$ cat src/rtl/imem_dmem_arbiter.sv
// Arbitrates one single-port synchronous RAM between instruction fetch and load/store.
// Data wins by default, and a streak counter bounds how long a waiting fetch can starve.
module imem_dmem_arbiter #(
  parameter int ADDR_W     = 14,
  parameter int DATA_W     = 32,
  parameter int RD_LAT     = 1,
  parameter int MAX_STREAK = 4
) (
  input  logic              clk,
  input  logic              rst,
  input  logic              if_req,
  input  logic [ADDR_W-1:0] if_addr,
  output logic              if_gnt,
  output logic              if_rvalid,
  output logic [DATA_W-1:0] if_rdata,
  input  logic              d_req,
  input  logic [ADDR_W-1:0] d_addr,
  input  logic [3:0]        d_we,
  input  logic [DATA_W-1:0] d_wdata,
  output logic              d_gnt,
  output logic              d_rvalid,
  output logic [DATA_W-1:0] d_rdata,
  output logic              mem_en,
  output logic [ADDR_W-1:0] mem_addr,
  output logic [3:0]        mem_we,
  output logic [DATA_W-1:0] mem_wdata,
  input  logic [DATA_W-1:0] mem_rdata
);

  localparam logic [3:0] LP_MAX = 4'(MAX_STREAK);

  logic [3:0]      r_streak;
  logic [3:0]      w_streak_nxt;
  logic            w_d_win;
  logic            w_if_win;
  logic            w_tag_vld;
  logic            w_tag_own;
  logic [RD_LAT:1] r_vld_pipe;
  logic [RD_LAT:1] r_own_pipe;

  // Grants are held low while in reset so nothing reaches the RAM.
  always_comb begin
    w_d_win  = 1'b0;
    w_if_win = 1'b0;
    if (rst) begin
      if (d_req && (!if_req || (r_streak < LP_MAX))) w_d_win  = 1'b1;
      else if (if_req)                               w_if_win = 1'b1;
    end
  end

  assign d_gnt  = w_d_win;
  assign if_gnt = w_if_win;

  always_comb begin
    w_streak_nxt = 4'd0;
    if (w_d_win && if_req)
      w_streak_nxt = (r_streak >= LP_MAX) ? LP_MAX : r_streak + 4'd1;
  end

  always_ff @(posedge clk or negedge rst) begin
    if (!rst) r_streak <= 4'd0;
    else      r_streak <= w_streak_nxt;
  end

  always_comb begin
    mem_en    = 1'b0;
    mem_addr  = '0;
    mem_we    = 4'b0000;
    mem_wdata = '0;
    if (w_d_win) begin
      mem_en    = 1'b1;
      mem_addr  = d_addr;
      mem_we    = d_we;
      mem_wdata = d_wdata;
    end else if (w_if_win) begin
      mem_en   = 1'b1;
      mem_addr = if_addr;
    end
  end

  // Tag pipeline mirrors the RAM read latency; owner 1 = data port.
  assign w_tag_vld = w_if_win | (w_d_win & (d_we == 4'b0000));
  assign w_tag_own = w_d_win;

  always_ff @(posedge clk or negedge rst) begin
    if (!rst) begin
      r_vld_pipe <= '0;
      r_own_pipe <= '0;
    end else begin
      r_vld_pipe[1] <= w_tag_vld;
      r_own_pipe[1] <= w_tag_own;
      for (int i = 2; i <= RD_LAT; i++) begin
        r_vld_pipe[i] <= r_vld_pipe[i-1];
        r_own_pipe[i] <= r_own_pipe[i-1];
      end
    end
  end

  assign if_rvalid = r_vld_pipe[RD_LAT] & ~r_own_pipe[RD_LAT];
  assign d_rvalid  = r_vld_pipe[RD_LAT] &  r_own_pipe[RD_LAT];
  assign if_rdata  = if_rvalid ? mem_rdata : '0;
  assign d_rdata   = d_rvalid  ? mem_rdata : '0;

  // Requesters must hold req and payload stable until granted.
  a_if_hold: assert property (@(posedge clk) disable iff (!rst)
    (if_req && !if_gnt) |=> (if_req && $stable(if_addr)));
  a_d_hold: assert property (@(posedge clk) disable iff (!rst)
    (d_req && !d_gnt) |=> (d_req && $stable(d_addr) && $stable(d_we) && $stable(d_wdata)));
  a_one_gnt: assert property (@(posedge clk) !(if_gnt && d_gnt));

endmodule

$ cat config.mk
export PLATFORM = ihp-sg13g2
export DESIGN_NAME = imem_dmem_arbiter
export DESIGN_NICKNAME = d
export VERILOG_FILES = /design/src/rtl/imem_dmem_arbiter.sv
export SDC_FILE = /design/constraint.sdc
export NUM_CORES = 1
export LEC_CHECK = 0
export ABC_AREA = 1
export BUFFER_PORTS_ARGS = -buffer_cell sg13g2_buf_2
export CORE_AREA = 22 22 94 125
export CTS_BUF_LIST = sg13g2_buf_8
export CTS_CLUSTER_DIAMETER = 40
export DETAILED_ROUTE_END_ITERATION = 10
export DIE_AREA = 0 0 116 147
export PLACE_DENSITY = 0.76
export SYNTH_ARGS = -nofsm -noshare
export SYNTH_HDL_FRONTEND = slang
export SYNTH_SLANG_ARGS = --single-unit
$ cat constraint.sdc
create_clock -name clk -period 0.8 [get_ports clk]
set_input_delay 0.08 -clock clk [delete_from_list [all_inputs] [get_ports clk]]
set_output_delay 0.08 -clock clk [all_outputs]
set_load 0.01 [all_outputs]
$ cat ihp-sg13g2_excerpts/config.mk
# Some lines of ihp-sg13g2/config.mk
# A value set with ?= is a default, which the design's own settings replace.
export DONT_USE_CELLS += \
sg13g2_lgcp_1 \
sg13g2_sighold \
sg13g2_slgcp_1 \
sg13g2_dfrbp_2
export IO_PLACER_V ?= Metal2
export IO_PLACER_H ?= Metal3
export MIN_ROUTING_LAYER    ?= Metal2
export MAX_ROUTING_LAYER    ?= Metal5
$ cat ihp-sg13g2_excerpts/tech.lef
# Some lines of ihp-sg13g2/lef/sg13g2_tech.lef
LAYER Metal1
  TYPE ROUTING ;
  DIRECTION HORIZONTAL ;
  PITCH 0.42 ;
  WIDTH 0.16 ;
END Metal1
LAYER Metal2
  TYPE ROUTING ;
  DIRECTION VERTICAL ;
  PITCH 0.48 ;
  WIDTH 0.20 ;
END Metal2
LAYER Metal3
  TYPE ROUTING ;
  DIRECTION HORIZONTAL ;
  PITCH 0.42 ;
  WIDTH 0.20 ;
END Metal3
LAYER Metal4
  TYPE ROUTING ;
  DIRECTION VERTICAL ;
  PITCH 0.48 ;
  WIDTH 0.20 ;
END Metal4
LAYER Metal5
  TYPE ROUTING ;
  DIRECTION HORIZONTAL ;
  PITCH 0.42 ;
  WIDTH 0.20 ;
END Metal5
# Some lines of ihp-sg13g2/lef/sg13g2_stdcell.lef
SITE CoreSite
  CLASS CORE ;
  SIZE 0.48 BY 3.78 ;
END CoreSite
$ cat ihp-sg13g2_excerpts/setRC.tcl
# Some lines of ihp-sg13g2/setRC.tcl
# kohm/um and pF/um, for estimates until the routed wires are extracted.
set_layer_rc -layer Metal2 -resistance 2.53519E-03 -capacitance 1.69121E-04
set_layer_rc -layer Metal3 -resistance 1.54329E-03 -capacitance 1.82832E-04
set_layer_rc -layer Metal4 -resistance 6.31424E-04 -capacitance 1.66454E-04
set_layer_rc -layer Metal5 -resistance 6.84051E-04 -capacitance 8.57431E-05
set_wire_rc -signal -resistance 2.07259E-03 -capacitance 1.73072E-04
set_wire_rc -clock -resistance 2.48603E-03 -capacitance 1.44812E-04
$ cat ihp-sg13g2_excerpts/cells.lib
/* An excerpt, not the whole library; the values are those that the flow read. It holds, for a
   selection of cell families, the type with the most total area after synthesis of the first run.
   It also covers part of the worst setup path after synthesis of the first run. Delay tables are
   given for some arcs of that path, cut to the rows and columns near its slews and loads. Other
   cells, attributes and tables are omitted. */
/* ihp-sg13g2/lib/sg13g2_stdcell_typ_1p20V_25C.lib */
library (sg13g2_stdcell_typ_1p20V_25C) {
  delay_model : table_lookup;
  capacitive_load_unit (1,pf);
  leakage_power_unit : "1pW";
  time_unit : "1ns";
  voltage_unit : "1V";
  nom_temperature : 25;
  nom_voltage : 1.2;
  operating_conditions (sg13g2_stdcell_typ_1p20V_25C) {
    process : 1;
    temperature : 25;
    voltage : 1.2;
  }
  lu_table_template (TIMING_DELAY_7x7ds1) {
    variable_1 : input_net_transition;
    variable_2 : total_output_net_capacitance;
  }
  cell (sg13g2_buf_8) {
    area : 23.5872;
    pin (X) {
      direction : "output";
      function : "A";
      timing () {
        related_pin : "A";
        timing_sense : positive_unate;
        timing_type : combinational;
        cell_fall (TIMING_DELAY_7x7ds1) {
          index_1 ("0.0186, 0.0966");
          index_2 ("0.001, 0.1872, 0.312");
          values ( \
            "0.0630408, 0.128584, 0.164302", \
            "0.100198, 0.166951, 0.202729" \
          );
        }
      }
    }
    pin (A) {
      direction : "input";
      capacitance : 0.00856578;
      rise_capacitance : 0.00870885;
      fall_capacitance : 0.00842272;
    }
  }
  cell (sg13g2_dfrbpq_1) {
    area : 48.9888;
    cell_leakage_power : 510.516;
    pin (Q) {
      direction : "output";
      function : "IQ";
      timing () {
        related_pin : "CLK";
        timing_sense : non_unate;
        timing_type : rising_edge;
        cell_fall (TIMING_DELAY_7x7ds1) {
          index_1 ("0.0186, 0.0966");
          index_2 ("0.001, 0.0234, 0.039");
          values ( \
            "0.154285, 0.209118, 0.243731", \
            "0.191894, 0.246853, 0.281603" \
          );
        }
      }
    }
    pin (CLK) {
      direction : "input";
      capacitance : 0.00276968;
      rise_capacitance : 0.00296935;
      fall_capacitance : 0.00253673;
    }
    pin (D) {
      direction : "input";
      capacitance : 0.00141962;
      rise_capacitance : 0.00140953;
      fall_capacitance : 0.00142972;
    }
    pin (RESET_B) {
      direction : "input";
      capacitance : 0.00508666;
      rise_capacitance : 0.00509659;
      fall_capacitance : 0.00507838;
    }
    ff (IQ,IQN) {
      clear : "RESET_B'";
      clocked_on : "CLK";
      next_state : "D";
    }
  }
  cell (sg13g2_inv_1) {
    area : 5.4432;
    cell_leakage_power : 63.0032;
    pin (Y) {
      direction : "output";
      function : "!(A)";
    }
    pin (A) {
      direction : "input";
      capacitance : 0.00286745;
      rise_capacitance : 0.0029192;
      fall_capacitance : 0.00281571;
    }
  }
  cell (sg13g2_inv_4) {
    area : 10.8864;
    pin (Y) {
      direction : "output";
      function : "!(A)";
      timing () {
        related_pin : "A";
        timing_sense : negative_unate;
        timing_type : combinational;
        cell_fall (TIMING_DELAY_7x7ds1) {
          index_1 ("0.0966, 0.174");
          index_2 ("0.001, 0.0936");
          values ( \
            "0.0319803, 0.117677", \
            "0.0399339, 0.151627" \
          );
        }
      }
    }
    pin (A) {
      direction : "input";
      capacitance : 0.0112211;
      rise_capacitance : 0.0114223;
      fall_capacitance : 0.0110198;
    }
  }
  cell (sg13g2_nand2_2) {
    area : 10.8864;
    pin (Y) {
      direction : "output";
      function : "!(A*B)";
      timing () {
        related_pin : "A";
        timing_sense : negative_unate;
        timing_type : combinational;
        cell_fall (TIMING_DELAY_7x7ds1) {
          index_1 ("0.0186, 0.0966");
          index_2 ("0.001, 0.0468, 0.078");
          values ( \
            "0.027759, 0.128487, 0.194985", \
            "0.0486642, 0.169885, 0.237191" \
          );
        }
      }
      timing () {
        related_pin : "B";
        timing_sense : negative_unate;
        timing_type : combinational;
        cell_rise (TIMING_DELAY_7x7ds1) {
          index_1 ("0.0186, 0.0966");
          index_2 ("0.001, 0.0468");
          values ( \
            "0.0246127, 0.0903247", \
            "0.0487727, 0.133504" \
          );
        }
      }
    }
    pin (A) {
      direction : "input";
      capacitance : 0.00559162;
      rise_capacitance : 0.00568422;
      fall_capacitance : 0.00549903;
    }
    pin (B) {
      direction : "input";
      capacitance : 0.00571313;
      rise_capacitance : 0.00595231;
      fall_capacitance : 0.00547395;
    }
  }
  cell (sg13g2_nor2_1) {
    area : 7.2576;
    cell_leakage_power : 82.9235;
    pin (Y) {
      direction : "output";
      function : "!(A+B)";
    }
    pin (A) {
      direction : "input";
      capacitance : 0.00304068;
      rise_capacitance : 0.00301218;
      fall_capacitance : 0.00306918;
    }
    pin (B) {
      direction : "input";
      capacitance : 0.00291906;
      rise_capacitance : 0.00299277;
      fall_capacitance : 0.00284534;
    }
  }
  cell (sg13g2_nor2_2) {
    area : 10.8864;
    pin (Y) {
      direction : "output";
      function : "!(A+B)";
      timing () {
        related_pin : "B";
        timing_sense : negative_unate;
        timing_type : combinational;
        cell_rise (TIMING_DELAY_7x7ds1) {
          index_1 ("0.0186, 0.0966, 0.174");
          index_2 ("0.001, 0.0234");
          values ( \
            "0.0310609, 0.0993172", \
            "0.0515849, 0.133242", \
            "0.062146, 0.161613" \
          );
        }
      }
    }
    pin (A) {
      direction : "input";
      capacitance : 0.00580332;
      rise_capacitance : 0.0057576;
      fall_capacitance : 0.00584904;
    }
    pin (B) {
      direction : "input";
      capacitance : 0.00560432;
      rise_capacitance : 0.00575112;
      fall_capacitance : 0.00545751;
    }
  }
  cell (sg13g2_nor2b_2) {
    area : 12.7008;
    pin (Y) {
      direction : "output";
      function : "!(A+!B_N)";
      timing () {
        related_pin : "A";
        timing_sense : negative_unate;
        timing_type : combinational;
        cell_rise (TIMING_DELAY_7x7ds1) {
          index_1 ("0.0186, 0.0966, 0.174");
          index_2 ("0.001, 0.0468");
          values ( \
            "0.0307219, 0.166918", \
            "0.0513053, 0.202243", \
            "0.0617032, 0.235822" \
          );
        }
      }
    }
    pin (A) {
      direction : "input";
      capacitance : 0.00567165;
      rise_capacitance : 0.00582798;
      fall_capacitance : 0.00551533;
    }
    pin (B_N) {
      direction : "input";
      capacitance : 0.00268047;
      rise_capacitance : 0.00272502;
      fall_capacitance : 0.00263592;
    }
  }
}
## After elaboration in Yosys (flattened, before gate mapping)

Index checks and enable logic that the tools add are counted.
Widths: inputs -> output; s select.

- $add $sub $neg: 1
- Magnitude comparators: 2
- Multiplexer cells: 15
- Bitwise operators: 5
- Reduce and logical (&&, ||, !) cells: 5

Operators by type and width:

| cell | count |
|---|---|
| $mux 32 | 3 |
| $mux 14 | 2 |
| $mux 4 | 3 |
| $mux 1 | 7 |
| $add 4x1->4 const B | 1 |
| $ge 4x3->1 const B | 1 |
| $logic_not 4->1 | 1 |
| $lt 4x3->1 const B | 1 |
| $and 1x1->1 | 3 |
| $logic_and 1x1->1 | 2 |
| $logic_not 1->1 | 1 |
| $logic_or 1x1->1 | 1 |
| $not 1->1 | 1 |
| $or 1x1->1 | 1 |

- Flip-flop bits (word level): 6
- Input port bits: 100
- Output and inout bits: 119
- Logic and storage cells: 31

## Logic depth before layout (Yosys ltp)

Gate-level depths: netlist of the first run.

- Word-level depth: 7
- Gate-level depth with buffers: 6
- Depth with buffers taken out: 5

## Worst setup path before layout of the first run

OpenSTA, ideal clock, no wires.

- Kind: flip-flop to output port
- From: register r_streak[2]
- To: output mem_we[0]
- Arrival time: 0.690 ns
- Required time: 0.720 ns
- Path slack: 0.030 ns
- Cell stages (with the launch flop): 7
- Buffers on the path: 1
- Cells stage by stage: dfrbpq_1 > nand2_2 > nand2_2 > nor2b_2 > inv_4 > buf_8 > nor2_2

- Longest elaborated chain between the ends: 6

RTL lines:

| item | RTL line | RTL |
|---|---|---|
| start, declared | 32 | `logic [3:0] r_streak;` |
| start signal, assigned | 62 | `else r_streak <= w_streak_nxt;` |
| $lt 4x3->1 | 46 | `if (d_req && (!if_req \|\| (r_streak < LP_MAX))) w_d_win = 1'b1;` |
| $logic_or 1x1->1 | 46 |  |
| $logic_and 1x1->1 | 46 |  |
| $mux 1 | 46 |  |
| $mux 1 | 45 | `if (rst) begin` |
| named net d_gnt | 20 | `output logic d_gnt,` |
| $mux 4 | 70 | `if (w_d_win) begin` |
| end, declared | 25 | `output logic [3:0] mem_we,` |

The timed path passes the listed nets, and every way through them passes these cells.

## Worst setup path in the final report of the first run

- From: register r_streak[2]
- To: output mem_wdata[31]

- Longest elaborated chain between the ends: 6

RTL lines:

| item | RTL line | RTL |
|---|---|---|
| $lt 4x3->1 | 46 |  |
| $logic_or 1x1->1 | 46 |  |
| $logic_and 1x1->1 | 46 |  |
| $mux 1 | 46 |  |
| $mux 1 | 45 |  |
| $mux 32 | 70 |  |
| end, declared | 26 | `output logic [DATA_W-1:0] mem_wdata,` |

No other way between the ends.

## Cells and area after synthesis of the first run, for the excerpt's cell types

Instances and area:

| library cell | count | area (um^2) |
|---|---|---|
| nor2_1 | 68 | 493.5 |
| nor2b_2 | 26 | 330.2 |
| dfrbpq_1 | 5 | 244.9 |
| inv_1 | 40 | 217.7 |
| buf_8 | 4 | 94.3 |
| nor2_2 | 4 | 43.5 |
| nand2_2 | 2 | 21.8 |
| inv_4 | 1 | 10.9 |
| other types (8) | 72 | 620.5 |
| total | 222 | 2077.5 |

## Worst setup path after synthesis of the first run, arc by arc

OpenSTA, ideal clock, no wires.

- Kind: flip-flop to output port
- Clock arrival at the launching flip-flop: 0.0000 ns

Arc by arc:

| library cell | pins | edges | input transition (ns) | fanout | load (pF) | arc delay (ns) |
|---|---|---|---|---|---|---|
| dfrbpq_1 | CLK to Q | rise to fall | 0.0000 | 2 | 0.0083 | 0.1631 |
| nand2_2 | B to Y | fall to rise | 0.0354 | 7 | 0.0227 | 0.0629 |
| nand2_2 | A to Y | rise to fall | 0.0615 | 7 | 0.0220 | 0.0905 |
| nor2b_2 | A to Y | fall to rise | 0.0816 | 4 | 0.0258 | 0.1274 |
| inv_4 | A to Y | rise to fall | 0.1290 | 10 | 0.0452 | 0.0814 |
| buf_8 | A to X | fall to fall | 0.0590 | 10 | 0.0522 | 0.1005 |
| nor2_2 | B to Y | fall to rise | 0.0361 | 1 | 0.0100 | 0.0643 |

- Arrival time: 0.6901 ns
- Required time: 0.7200 ns
- Path slack: 0.0299 ns

==> metrics.yaml, run 1 <==
status: "complete, but fails checks"
violations: "setup timing"
hold_path_end: "r_vld_pipe"
die_h_um: 147
vias_per_cell: 4.57
slew_headroom_pct: 95.2
holdWs_ps: 238
insertion_delay_ps: 120
multi_input_area_um2: 1670
ys_types: 16
yosys.area_share.xor_xnor_pct: 0
setup_viol: 115
ff_latch_area_um2: 247
cts_tree: "done"
tightest_slew_ps: 120
ant_nets: 0
synth_top_area_share_pct: 23.8
setup_tns_ps: -6930
synth_seq_cells: 5
clock-root-buffer: "buf_8"
avgSynthCellArea_um2: 9.36
crit_required_ps: 720
cpPeakStageDelay_ps: 180
routed_wl_um: 13000
maxCapViolations: 0
grt_pass1_wl_um: 17300
crit_slowest_cell: "dfrbpq_2"
synth_cells: 222
ir_drop_uv: 19200
die_area_um2: 17100
post_route_cells_drive_above_1_share_pct: 74.1
drt_drc_violations_left: 0
power_density_nw_per_um2: 281
synthMuxAreaShare_pct: 0
place_congestion: 0.653
synth_compound_area_share_pct: 0.873
r2r_slack_ps: 70
dr_total_vias: 2185
post-place-ws_ps: -2.78
r2r_start: "r_streak[2]"
wl_per_cell_um: 27.1
drt-initial-drc-count: 116
cp_num_buf_inv: 3
fin_ws_ps: -101
wl_metal3_um: 6120
yosys.area_share.simple_pct: 67.9
crit_fanout: 8
cts_made_buffers: 3
dp_hpwl_um: 10600
drt-pass1-iter-count: 4
synthFlopType: "dfrbpq_1"
syn-num-nets: 322
num_antenna_cells: 0
fmax_mhz: 1110
crit_path_frequent_cell: "nand2_2"
yosysWarningCount: 1
synth_top_area_cell: "nor2_1"
grt_max_degree: 9
synth_area_leaders: "nor2_1 24%, nor2b_2 16%, dfrbpq_1 12%, inv_1 10%, nand2_1 7.7%"
finClkSkew_ps: 0.376
cts_hold_buf: 0
hold_path_startpoint: "d_we[2]"
worstSetupPathType: "reg -> out"
die_w_um: 116
rsz0062_at_grt: "true"
fin_crit_ps: 901
synth_comb_area_leader: "simple AND/OR/NAND/NOR gates"
post-route-period-util_pct: 113
core_um2: 7300
synth.most_common_cell: "nor2_1"
cts_sinks: 5
io_pins: 219
htreeDepth: 1
worstPathCellList: "nand2_2 -> nand2_2 -> nor2b_2 -> inv_4 -> buf_8 -> nor2b_1 -> buf_2"
slew_viol_final: 0
final_nets: 579
seq_area_frac_synth_pct: 11.8
grt_util_all_layers_pct: 9.63
crit_start: "r_streak[2]"
nWellTaps: 0
ctsLongestPathBuffers: 2
portBuffers: 218
mappedNetlistArea_um2: 2080
metal4_length_um: 251
drv_fanout: 0
hold_viol_final: 0
cp-end-kind: "primary output"
drt-metal2-wl_um: 6590
start_util_pct: 28.5
leakage_uw: 0.191
rows: 27
hold_path.class: "in -> reg"
path_clk_slew_ps: 20
hold_depth: 6
antenna_found_initial: 0
cp-start-kind: "register"
rr_worst_depth: 5
grt_overflow: 0
grt_pass1_vias: 2145
post-route-util_pct: 71.7
yosys-top-cells-count: "68 x nor2_1, 40 x inv_1, 26 x nor2b_2, 22 x nand2_1, 15 x nand3_1"
nFillCells: 360
synthToLayoutAreaGrowth_pct: 152
arrival_ps: 820
cp_top_family: "simple AND/OR/NAND/NOR gates"
rr_endpoint: "r_streak[2]"
-- stage by stage --
stage	cell area [um^2]	instances	power [uW]
floorplan	2080	222	614
finish	5230	478	1470
CTS	5080	479	1450
global placement	4280	458	964
detailed placement	4280	458	977
global route	5230	478	1530
-- layer usage --
| layer | up-vias | global-route usage (%) | part of all wire, % |
|---|---|---|---|
| Metal1 | 1180 | - | - |
| Metal2 | 960 | 23.1 | 51 |
| Metal3 | 45 | 16.3 | 47 |
| Metal4 | 0 | 0 | 1.9 |
| Metal5 | - | 0 | 0 |
-- registers in the layout, summed over array words and instances (netlist names) --
register and flops:
r_vld_pipe 1, r_own_pipe 1, r_streak 3
-- kinds of logic after synthesis --
kind of cell	after synthesis
buffers and inverters	56
flip-flops	5
AND/OR/NAND/NOR	159
AO/OA/AOI/OAI	2
-- placed cells by master (no fill, tap or decap), types with 2 or more instances in the layout --
master | synthesis | layout
nor2b_2 | 26 | 28
buf_16 | 0 | 10
nand2_1 | 22 | 20
nand4_1 | 14 | 14
inv_1 | 40 | 39
nor2_2 | 4 | 67
nor2_1 | 68 | 5
dfrbpq_1 | 5 | 4
buf_1 | 10 | 19
buf_2 | 1 | 220
nor2b_1 | 8 | 6
nand3_1 | 15 | 15
buf_4 | 0 | 2
nand2_2 | 2 | 4
buf_8 | 4 | 19
-- layout make-up --
type / instances / area share, %
clock inverters: 1 / 0.104
clock buffers: 3 / 1.35
repair buffers: 267 / 57.2
multi-input cells: 161 / 31.9
inverters: 41 / 4.65
flip-flops and latches: 5 / 4.72
-- how the worst max path moves through the flow --
stage / cells after the start / end / slack [ps]
2_1_floorplan: 6 / mem_we[0] / 30
3_3_place_gp: 7 / mem_we[0] / 30
3_5_place_dp: 7 / mem_wdata[28] / -3
6_report: 7 / mem_wdata[31] / -100
4_1_cts: 7 / mem_wdata[31] / -110
5_1_grt: 7 / mem_wdata[31] / -150
-- where the power goes --
part	switching [uW]	internal [uW]
Combinational	329	429
Clock	81.5	278
Sequential	2.91	347
Total	413	1050
-- what timing repair did --
item	CTS	global route
setup buffers	17	3
pin swaps	14	1
endpoints found under the setup margin	109	119
resized for setup	90	22
-- worst min-delay path, cell delays in order --
cell and delay, ps:
buf_2 50, inv_1 40, nand2_1 40, nor2_1 30, nand2_1 30, nand2_1 40
Power figures use the tool's default switching activity.
==> run 2: changes to the inputs <==
--- a/config.mk
+++ b/config.mk
@@ -13,6 +13,7 @@
 export DETAILED_ROUTE_END_ITERATION = 10
 export DIE_AREA = 0 0 116 147
 export PLACE_DENSITY = 0.76
+export RECOVER_POWER = 100
 export SYNTH_ARGS = -nofsm -noshare
 export SYNTH_HDL_FRONTEND = slang
 export SYNTH_SLANG_ARGS = --single-unit
==> run 2 against run 1 <==
The run still ends with setup timing unresolved. Largest cell class unchanged. Flip-flop and latch count is the same. Die area unchanged. Critical path depth did not move. Register-to-register slack about the same. Global-route usage unchanged. First-iteration DRC count fell by 10%. Critical path type unchanged. Non-clock buffer count did not move. Cell count unchanged. Clock power hardly changed. Worst hold slack unchanged.
==> metrics.yaml, run 2 (synthesis results as in run 1) <==
insertion_delay_ps: 120  # about the same
routed_wl_um: 12900  # about the same
crit_fanout: 8  # unchanged
post-place-ws_ps: -2.78  # unchanged
hold_viol_final: 0  # unchanged
crit_required_ps: 720  # about the same
vias_per_cell: 4.57  # unchanged
fin_crit_ps: 902  # +0.347 ps
tightest_slew_ps: 120  # +0.00930 ps
cts_made_buffers: 3  # unchanged
worstSetupPathType: "reg -> out"
cts_hold_buf: 0  # unchanged
drv_fanout: 0  # unchanged
drt-pass1-iter-count: 4  # unchanged
post_route_cells_drive_above_1_share_pct: 73.8  # -0.21 points
reg_top3: "r_streak x3, r_own_pipe x1, r_vld_pipe x1"
drt_drc_violations_left: 0  # unchanged
power_uw: 1470  # about the same
fin_ws_ps: -102  # -0.347 ps
arrival_ps: 820  # about the same
crit_path_frequent_cell: "nand2_2"
portBuffers: 218  # unchanged
drt-initial-drc-count: 104  # -10%
slew_viol_final: 0  # unchanged
dr_total_vias: 2185  # unchanged
setup_tns_ps: -6960  # -35.6 ps
final_cell_mix: "219 x buf_2, 67 x nor2_2, 39 x inv_1, 28 x nor2b_2"
io_pins: 219  # unchanged
grt_max_degree: 9  # unchanged
violations: "setup timing"
htreeDepth: 1  # unchanged
hold_path.class: "in -> reg"
rows: 27  # unchanged
grt_overflow: 0  # unchanged
cp_top_family: "simple AND/OR/NAND/NOR gates"
holdWs_ps: 238  # unchanged
post-route-period-util_pct: 113  # about the same
cts_sinks: 5  # unchanged
grt_pass1_wl_um: 17300  # unchanged
die_h_um: 147  # unchanged
rsz0062_at_grt: "true"
top_register: "r_streak"
mostFrequentLayoutCell: "buf_2"
ctsLongestPathBuffers: 2  # unchanged
leakage_uw: 0.191  # about the same
status: "complete, but fails checks"
grt_pass1_vias: 2145  # unchanged
finClkSkew_ps: 0.376  # +0.0000140 ps
cts_tree: "done"
finalNonFillerCells: 478  # unchanged
path_clk_slew_ps: 20  # about the same
synthToLayoutAreaGrowth_pct: 152  # about the same
core_um2: 7300  # unchanged
die_w_um: 116  # unchanged
worstPathCellList: "nand2_2 -> nand2_2 -> nor2b_2 -> inv_4 -> buf_8 -> nor2b_1 -> buf_2"
die_area_um2: 17100  # unchanged
cp-end-kind: "primary output"
maxCapViolations: 0  # unchanged
final_nets: 579  # unchanged
dp_hpwl_um: 10600  # unchanged
setup_viol: 115  # unchanged
clock-root-buffer: "buf_8"
ir_drop_uv: 19200  # about the same
cp_num_buf_inv: 3  # unchanged
power_density_nw_per_um2: 281  # about the same
start_util_pct: 28.5  # unchanged
wl_per_cell_um: 27.1  # about the same
slew_headroom_pct: 95.2  # about the same
cp-start-kind: "register"
cpPeakStageDelay_ps: 180  # about the same
grt_util_all_layers_pct: 9.63  # unchanged
nWellTaps: 0  # unchanged
crit_slowest_cell: "dfrbpq_2"
num_antenna_cells: 0  # unchanged
antenna_found_initial: 0  # unchanged
fmax_mhz: 1110  # about the same
ant_nets: 0  # unchanged
place_congestion: 0.653  # unchanged
largest_register_ffs: 3  # unchanged
dp_cells: 458  # unchanged
-- run 2: routing by layer --
metal | wire (um) | vias to the layer above | GRT usage, %
Metal1 | - | 1181 | -
Metal2 | 6560 | 960 | 23.1
Metal4 | 273 | 0 | 0
Metal5 | 0 | - | 0
Metal3 | 6120 | 44 | 16.3
-- run 2: tightest hold or removal path: cells and delay by family --
| kind | cells | cell delay [ps] |
|---|---|---|
| AND/OR/NAND/NOR | 4 | 140 |
| buffers and inverters | 2 | 90 |
-- run 2: power by group --
| group | switching, uW | internal, uW | total, uW |
|---|---|---|---|
| logic | 329 | 429 | 758 |
| registers | 2.91 | 347 | 350 |
| clock network | 81.5 | 278 | 360 |
-- run 2: cell type report --
type                            count  area (um^2)
Fill cell                         361         2070
Inverter                           41          243
Clock inverter                      1         5.44
Clock buffer                        3         70.8
Sequential cell                     5          247
Multi-Input combinational cell    161         1670
Timing Repair Buffer              267         2990
-- run 2: final timing paths --
path / start / to / slack [ps] / cells past startpoint
setup reg to reg: r_streak[2] / r_streak[2] / 70 / 5
hold / removal: d_we[2] / r_vld_pipe / 240 / 6
hold reg to reg: r_streak[0] / r_streak[0] / 270 / 1
setup / recovery: r_streak[2] / mem_wdata[31] / -100 / 7
min in group asynchronous: rst / r_streak[2] / 310 / 2
max in group asynchronous: rst / r_streak[1] / 460 / 2
-- run 2: stage by stage --
step	util, %	instance area (um^2)
3_3_place_gp	58.7	4280
5_1_grt	71.6	5230
3_5_place_dp	58.7	4280
4_1_cts	69.6	5080
2_1_floorplan	-	2080
6_report	71.6	5230
-- run 2: repair_timing --
action                     in CTS  in global routing
pin swaps                      14                  1
setup buffers                  17                  3
setup endpoints to repair     109                119
gates resized for setup        90                 22
